`src/rtl/msg_assembler.sv`:
```
// Multi-beat AXI-Stream packet assembler: compacts kept lanes into a message buffer and
// presents good packets on a valid/ready port. Optional stats ports behind MSG_ASM_STATS_EN.
module msg_assembler #(
  parameter int MAX_MSG_BYTES = 32,
  parameter int DATA_BYTES    = 8,
  parameter int LEN_WIDTH     = $clog2(MAX_MSG_BYTES + 1)
) (
  input  logic                       clk,
  input  logic                       rst,
  input  logic                       s_tvalid,
  output logic                       s_tready,
  input  logic                       s_tlast,
  input  logic                       s_tuser,
  input  logic [DATA_BYTES-1:0]      s_tkeep,
  input  logic [8*DATA_BYTES-1:0]    s_tdata,
  output logic                       msg_valid,
  input  logic                       msg_ready,
  output logic [8*MAX_MSG_BYTES-1:0] msg_data,
  output logic [LEN_WIDTH-1:0]       msg_len,
  output logic                       msg_error
`ifdef MSG_ASM_STATS_EN
  ,
  output logic [15:0]                msg_count,
  output logic [15:0]                drop_count
`endif
);

  localparam int SUM_W      = $clog2(MAX_MSG_BYTES + DATA_BYTES + 1);
  localparam int KEEP_CNT_W = $clog2(DATA_BYTES + 1);
  localparam int IDX_W      = (MAX_MSG_BYTES > 1) ? $clog2(MAX_MSG_BYTES) : 1;

  typedef enum logic [1:0] {ACCUM, DROP, HOLD} state_e;

  state_e                             state_q, state_d;
  logic [LEN_WIDTH-1:0]               count_q, count_d;
  logic [MAX_MSG_BYTES-1:0][7:0]      msg_buf_q, msg_buf_d;
  logic [MAX_MSG_BYTES-1:0][7:0]      msg_data_q, msg_data_d;
  logic [LEN_WIDTH-1:0]               msg_len_q, msg_len_d;
  logic                               msg_error_q, msg_error_d;

  logic                               beat_fire;
  logic [KEEP_CNT_W-1:0]              keep_cnt;
  logic [SUM_W-1:0]                   sum;
  logic [SUM_W-1:0]                   wr_pos;
  logic                               overflow;
  logic [MAX_MSG_BYTES-1:0][7:0]      merged;

  assign s_tready  = (state_q != HOLD);
  assign msg_valid = (state_q == HOLD);
  assign beat_fire = s_tvalid && s_tready;
  assign msg_data  = msg_data_q;
  assign msg_len   = msg_len_q;
  assign msg_error = msg_error_q;

  // Compaction: kept lanes land in ascending order starting at the current byte count.
  // NOTE: wr_pos is a running accumulator inside one evaluation, so it uses blocking '='
  // and is given a value before the loop so no latch is inferred.
  always_comb begin
    keep_cnt = '0;
    wr_pos   = SUM_W'(count_q);
    merged   = msg_buf_q;
    for (int i = 0; i < DATA_BYTES; i++) begin
      keep_cnt = keep_cnt + KEEP_CNT_W'(s_tkeep[i]);
      if (s_tkeep[i]) begin
        if (wr_pos < SUM_W'(MAX_MSG_BYTES)) merged[wr_pos[IDX_W-1:0]] = s_tdata[8*i +: 8];
        wr_pos = wr_pos + SUM_W'(1);
      end
    end
    sum      = SUM_W'(count_q) + SUM_W'(keep_cnt);
    overflow = (sum > SUM_W'(MAX_MSG_BYTES));
  end

  always_comb begin
    state_d     = state_q;
    count_d     = count_q;
    msg_buf_d   = msg_buf_q;
    msg_data_d  = msg_data_q;
    msg_len_d   = msg_len_q;
    msg_error_d = 1'b0;
    case (state_q)
      ACCUM: begin
        if (beat_fire) begin
          if (s_tuser || overflow) begin
            // Buffer is cleared on the first bad beat so unused bytes stay zero.
            msg_buf_d = '0;
            count_d   = '0;
            if (s_tlast) msg_error_d = 1'b1;
            else         state_d     = DROP;
          end else if (s_tlast) begin
            msg_buf_d = '0;
            count_d   = '0;
            if (sum != '0) begin
              msg_data_d = merged;
              msg_len_d  = LEN_WIDTH'(sum);
              state_d    = HOLD;
            end
          end else begin
            msg_buf_d = merged;
            count_d   = LEN_WIDTH'(sum);
          end
        end
      end
      DROP: begin
        if (beat_fire && s_tlast) begin
          msg_error_d = 1'b1;
          state_d     = ACCUM;
        end
      end
      HOLD: begin
        if (msg_ready) begin
          msg_buf_d = '0;
          count_d   = '0;
          state_d   = ACCUM;
        end
      end
      default: state_d = ACCUM;
    endcase
  end

  // NOTE: sequential state uses non-blocking '<=' so every flop samples pre-edge values.
  always_ff @(posedge clk or posedge rst) begin
    if (rst) begin
      state_q     <= ACCUM;
      count_q     <= '0;
      msg_buf_q   <= '0;
      msg_data_q  <= '0;
      msg_len_q   <= '0;
      msg_error_q <= 1'b0;
    end else begin
      state_q     <= state_d;
      count_q     <= count_d;
      msg_buf_q   <= msg_buf_d;
      msg_data_q  <= msg_data_d;
      msg_len_q   <= msg_len_d;
      msg_error_q <= msg_error_d;
    end
  end

`ifdef MSG_ASM_STATS_EN
  logic [15:0] msg_count_q, msg_count_d;
  logic [15:0] drop_count_q, drop_count_d;

  always_comb begin
    msg_count_d  = msg_count_q;
    drop_count_d = drop_count_q;
    if (msg_valid && msg_ready && (msg_count_q != 16'hFFFF)) msg_count_d = msg_count_q + 16'd1;
    if (msg_error_q && (drop_count_q != 16'hFFFF))           drop_count_d = drop_count_q + 16'd1;
  end

  always_ff @(posedge clk or posedge rst) begin
    if (rst) begin
      msg_count_q  <= '0;
      drop_count_q <= '0;
    end else begin
      msg_count_q  <= msg_count_d;
      drop_count_q <= drop_count_d;
    end
  end

  assign msg_count  = msg_count_q;
  assign drop_count = drop_count_q;
`endif

endmodule

```
`config.mk`:
```
export PLATFORM = ihp-sg13g2
export DESIGN_NAME = msg_assembler
export DESIGN_NICKNAME = d
export VERILOG_FILES = /design/src/rtl/msg_assembler.sv
export SDC_FILE = /design/constraint.sdc
export NUM_CORES = 2
export LEC_CHECK = 0
export BUFFER_PORTS_ARGS = -buffer_cell sg13g2_buf_2
export CAP_MARGIN = 20
export CORE_UTILIZATION = 40
export CTS_CLUSTER_SIZE = 6
export DETAILED_ROUTE_END_ITERATION = 7
export REMOVE_ABC_BUFFERS = 1
export SLEW_MARGIN = 20
export SYNTH_ARGS = -nofsm -noshare
export SYNTH_HDL_FRONTEND = slang
export SYNTH_SLANG_ARGS = --single-unit
```
`constraint.sdc`:
```
create_clock -name clk -period 23.4 [get_ports clk]
set_input_delay 4.68 -clock clk [delete_from_list [all_inputs] [get_ports clk]]
set_output_delay 4.68 -clock clk [all_outputs]
set_load 0.005 [all_outputs]
```
## Word level (Yosys, flattened, before mapping)

Index checks and enable logic that the tools add are counted.

| cells by class | value |
|---|---|
| $add $sub $neg | 15 |
| magnitude comparators | 25 |
| equal/unequal tests | 9 |
| muxes and demuxes | 70 |
| bitwise operators | 1 |
| reductions and logical operators | 17 |

Operators with widths:

| operator | count |
|---|---|
| 256-bit two-way mux | 20 |
| 256-bit bitwise mux | 8 |
| 256-bit case mux with 2 select lines | 1 |
| 8-bit demux with 5-bit select | 8 |
| 6-bit two-way mux | 11 |
| 8-bit two-way mux | 8 |
| 5-bit by 6-bit < comparator with 1-bit output, second input constant | 8 |
| 6-bit < comparator, second input constant | 8 |
| 6-bit by 1-bit adder with 6-bit output, second input constant | 7 |
| 5-bit by 1-bit >= comparator with 1-bit output, second input constant | 8 |
| 4-bit by 1-bit adder with 4-bit output | 4 |
| 2-bit two-way mux | 7 |
| 6-bit case mux with 2 select lines | 1 |
| 1-bit logical AND | 10 |
| 3-bit != test, second input constant | 3 |
| 6-bit by 4-bit adder with 6-bit output | 1 |
| 6-bit > comparator, second input constant | 1 |
| 2-bit != test, second input constant | 3 |
| 2-bit case mux with 3 select lines | 1 |
| 6-bit AND reduction | 1 |
| 6-bit nonzero test | 1 |
| 5-bit AND reduction | 1 |
| 3-bit by 1-bit adder with 4-bit output | 1 |
| 1-bit two-way mux | 4 |
| 11 further kinds | 11 |

| word-level totals | value |
|---|---|
| flip-flop bits (word level) | 527 |
| output and inout port bits | 265 |
| logic and storage cells | 205 |

## Longest topological paths before layout

| logic depth | value |
|---|---|
| depth after elaboration | 32 |
| gate-level depth with buffers | 23 |

## Least setup slack after synthesis

Ideal clock, no wire load.

| timing | value |
|---|---|
| path kind | input to register |
| start | input port s_tkeep[0] |
| end | register msg_buf_q[104] in the netlist's numbering |
| arrival | 6,972 ps |
| slack | 16,309 ps |
| cell stages on the path | 20 |
| path buffers | 8 |
| path through | buf_16 > buf_16 > nand4_1 > xnor2_1 > or3_1 > buf_4 > and3_2 > buf_8 > a221oi_1 > a221oi_1 > buf_4 > buf_16 > buf_16 > nor3_2 > and2_1 > buf_4 > mux2_1 > mux2_1 > mux2_1 > a21o_1 |

| on the way | value |
|---|---|
| word-level cells in the longest chain between the ends | 30 |
| elaborated cells between the ends (all ways) | 91 |
| those cells by class | 14 x add/sub; 22 x order compare; 47 x mux; 8 x reduce/logical |

Ends and longest elaborated chain:

| element | line | text |
|---|---|---|
| from (decl) | 14 | `input logic [DATA_BYTES-1:0] s_tkeep,` |
| parallel branches: the longest is 27 deep, another holds 6-bit by 1-bit adder with 6-bit output | n/a |  |
| 256-bit two-way mux * | 83 | `if (s_tuser \|\| overflow) begin` |
| 256-bit two-way mux * | 82 | `if (beat_fire) begin` |
| 256-bit case mux with 2 select lines * | 80 | `case (state_q)` |
| to (signal assigned) | 132 | `msg_buf_q <= msg_buf_d;` |
| to (decl) | 36 | `logic [MAX_MSG_BYTES-1:0][7:0] msg_buf_q, msg_buf_d;` |

Every way passes the cells marked *. The select of a mux whose other input is x is not followed.
A chain may end at the register's enable or synchronous reset.

## Worst setup path after layout

| timing | value |
|---|---|
| start | input port s_tkeep[0] |
| end | register msg_buf_q[230] in the netlist's numbering |

Same word-level chain as after synthesis.

==> impl_metrics.env <==
export IMPL_grt_pass1_wl_microns=375000
export IMPL_cts_tree="built"
export IMPL_antenna_found_initial=1
export IMPL_p_clk_frac=0.231
export IMPL_arrival_ps=9110
export IMPL_ys_warn_count=1
export IMPL_skew_ps=16.2
export IMPL_cp_end_kind="flip-flop"
export IMPL_synthMuxAreaShare=0.454
export IMPL_synth_comb_area_leader="multiplexers"
export IMPL_syn_area_sq_mm=0.0883
export IMPL_avgSynthCellArea_sq_um=17.6
export IMPL_p_int_mw=3.08
export IMPL_cts_buffer_depth=3
export IMPL_first_iter_violations=3866
export IMPL_cts_buffers=105
export IMPL_drv_fanout=1
export IMPL_synth_simple_area_share=0.0924
export IMPL_hpwl_microns=220000
export IMPL_cts_sinks=527
export IMPL_utilization=0.426
export IMPL_worstSetupPathType="primary input to flip-flop"
export IMPL_grtUsageTotal=0.133
export IMPL_slew_headroom=0.356
export IMPL_synth_top_cell_area_share=0.453
export IMPL_wl_per_cell_microns=51.9
export IMPL_tns_ps=0
export IMPL_crit_buf_inv=4
export IMPL_h_tree_depth=4
export IMPL_io_buffers=342
export IMPL_grt_max_degree=17
export IMPL_period_share=0.379
export IMPL_grt_setup_unrepaired="no"
export IMPL_ant_nets=0
export IMPL_setup_viol=0
export IMPL_rows=123
export IMPL_grt_pass1_vias=40700
export IMPL_fill_cells=13000
export IMPL_worst_path_max_delay_cell="nor4_1"
export IMPL_p_leak_nw=8420
export IMPL_maxCapViolCount=0
export IMPL_p_switching_mw=1.34
export IMPL_max_stage_delay_ps=1260
export IMPL_die_area_sq_mm=0.255
export IMPL_die_h_microns=505
export IMPL_n_tap_cell=0
export IMPL_irDropWorstVdd_mv=2.11
export IMPL_pwr_share_seq=0.358
export IMPL_holdWs_ps=311
export IMPL_min_period_ps=8870
export IMPL_grt_overflow_total=0
export IMPL_clk_latency_ps=370
export IMPL_max_slew_worst_pin_slew_ps=1620
export IMPL_die_width_microns=505
export IMPL_worstPathMaxFanout=8
export IMPL_yosysSeqAreaShare=0.293
export IMPL_place_congestion=0.611
export IMPL_hold_viol=0
export IMPL_vias=41400
export IMPL_postCtsSetupBuffers=0
export IMPL_drive_gt1_frac=0.0956
export IMPL_syn_to_final_growth_pct=5.31
export IMPL_outcome="finished, violations left"
export IMPL_root_buffer="buf_16"
export IMPL_routed_wl_microns=272000
export IMPL_yosysTopAreaCell="mux2_1"
export IMPL_vias_per_cell=7.92
export IMPL_cp_cell_sequence="buf_2 -> buf_1 -> buf_1 -> buf_1 -> xor2_1 -> a221oi_1 -> o21ai_1 -> nand3_1 -> a21oi_1 -> a21o_1 -> a221oi_1 -> nor4_1 -> mux2_1 -> mux2_1 -> mux2_1 -> a21o_1"
export IMPL_p_comb_frac=0.410
export IMPL_start_util=0.404
export IMPL_cts_hold_buffers_added=0
export IMPL_drc=0
export IMPL_drt_pass1_iterations=5
export IMPL_multiInputGateArea_sq_mm=0.0547
export IMPL_post_cts_resized=0
export IMPL_p_sw_frac=0.302
export IMPL_ys_flop_type="dfrbpq_1"
export IMPL_violations="max-fanout violations"
export IMPL_crit_required_ps=23640
export IMPL_hold_class="flip-flop to flip-flop"
export IMPL_max_clock_freq_mhz=113
export IMPL_cts_reportedPaths_clkPinSlew_ps=20
export IMPL_ys_ff_latch=527
export IMPL_synthCells=5020
export IMPL_core_sq_mm=0.218
export IMPL_worstSetupStartpointType="primary input"
export IMPL_cp_top_family="simple AND/OR/NAND/NOR gates"
export IMPL_layout_nets=5303
export IMPL_synth_compound_area_frac=0.0670
export IMPL_synthTopCellsByArea="mux2_1 (45%), dfrbpq_1 (29%), buf_1 (4.2%)"
export IMPL_slew_viol_final=0
export IMPL_io_pins=343
export IMPL_layout_area_seq_sq_mm=0.0258
export IMPL_antennaDiodeCount=0
export IMPL_synth_distinct_cells=40
export IMPL_powerDensity_mw_per_mm2=47.6
export IMPL_synth_xor_area_frac=0.00691
## tightest hold or removal path, cell delays in order (launching register included)
cell and delay [ps]:
dfrbpq_1 180, nor2_1 70, a21oi_1 30
## area by class of cell
cell class                 count  share of cell area
clock buffer                 113              0.0551
sequential                   527               0.278
clock inverter                 1           0.0000586
timing repair buffer         893              0.0764
multi-input combinational   3663               0.589
inverter                      35             0.00207
## cells in the mapped netlist, types with 5 or more instances
cell type  instances
nor2_2            10
a221oi_1          29
nand3b_1          11
nor2b_1           21
buf_4             84
nor3_1            38
nand4_1           18
or2_1             31
a21oi_1           92
or4_1              7
inv_1             34
mux2_1          2205
a21o_1           272
buf_2            158
nor3_2             9
nor2_1           140
o21ai_1           43
nand2_1          131
dfrbpq_1         527
nor4_1            19
xnor2_1           35
nand3_1           67
and4_1             6
a22oi_1           71
buf_1            506
buf_8             42
or3_1              9
nand2b_1          46
and3_2             7
xor2_1             7
buf_16             5
and2_1           311
and3_1            10
## power by group through the flow
stage	Combinational [mW]	Sequential, mW	Clock, mW
2_1_floorplan	1.26	1.60	0
3_3_place_gp	1.75	1.60	0
3_5_place_dp	1.77	1.60	0
4_1_cts	1.77	1.59	1.02
5_1_grt	1.92	1.60	1.06
6_report	1.82	1.59	1.02
## final timing paths
path | from | end | slack [ps] | cells after the start
min reg2reg | msg_len[5]$_DFFE_PP0P_ | msg_len[5]$_DFFE_PP0P_ | 310 | 2
max reg2reg | count_q[0]$_DFFE_PP0P_ | msg_buf_q[230]$_DFFE_PP0P_ | 18840 | 14
min in group asynchronous | rst | msg_data[236]$_DFFE_PP0P_ | 4770 | 2
min | msg_len[5]$_DFFE_PP0P_ | msg_len[5]$_DFFE_PP0P_ | 310 | 2
max in group asynchronous | rst | msg_buf_q[136]$_DFFE_PP0P_ | 16830 | 9
max | s_tkeep[0] | msg_buf_q[230]$_DFFE_PP0P_ | 14530 | 16
## logic make-up (layout without fill, tap and decap cells)
| logic type | Yosys count | count (layout) |
|---|---|---|
| multiplexers | 2206 | 2206 |
| buffers and inverters | 830 | 1042 |
| AO/OA/AOI/OAI | 510 | 510 |
| flip-flops | 527 | 527 |
| XOR/XNOR | 42 | 42 |
| AND/OR/NAND/NOR | 905 | 905 |
## per-layer routing
layer	vias up	global-route usage	wire [microns]	part of all wire
Metal1	18400	-	-	-
Metal2	20300	0.303	121000	0.45
Metal3	2526	0.220	125000	0.46
Metal4	164	0.0144	24000	0.088
Metal5	-	0.00190	1970	0.0072
## placed cells by master, fill, tap and decap left out, types with 3 or more instances in the layout
master and count:
nand3_1 67, nor2_2 10, mux2_1 2205, and2_1 311, xnor2_1 35, nor2b_1 21, nor3_1 38, nor2b_2 3
nand3b_1 11, nor4_1 19, buf_2 342, a21oi_1 92, and4_1 6, a22oi_1 71, or2_1 31, o21ai_1 43
a21o_1 272, and3_1 10, or3_1 9, nand2b_1 46, nand2_2 4, a221oi_1 29, inv_1 35, nor4_2 3
nand4_1 18, nor2_1 140, a21oi_2 3, xor2_1 7, nand2b_2 4, dfrbpq_1 527, or4_1 7, and3_2 7
nand2_1 131, buf_16 113, buf_1 551, nor3_2 9
## stage by stage
stage               setup WS, ps  instances  total power [mW]  cell area, sq um
floorplan                   9660       4225              2.86             80700
finish                     14530       5232              4.43             92900
global placement           14470       5118              3.35             87800
global route               14420       5232              4.58             92900
CTS                        14790       5232              4.38             92900
detailed placement         14330       5118              3.36             87800
## flip-flops by register name, summed over array words and instances (netlist names)
register   count
count_q        6
msg_buf_q    256
msg_data     256
msg_error      1
msg_len        6
state_q        2
No activity file was read; power rests on OpenSTA's default activity.
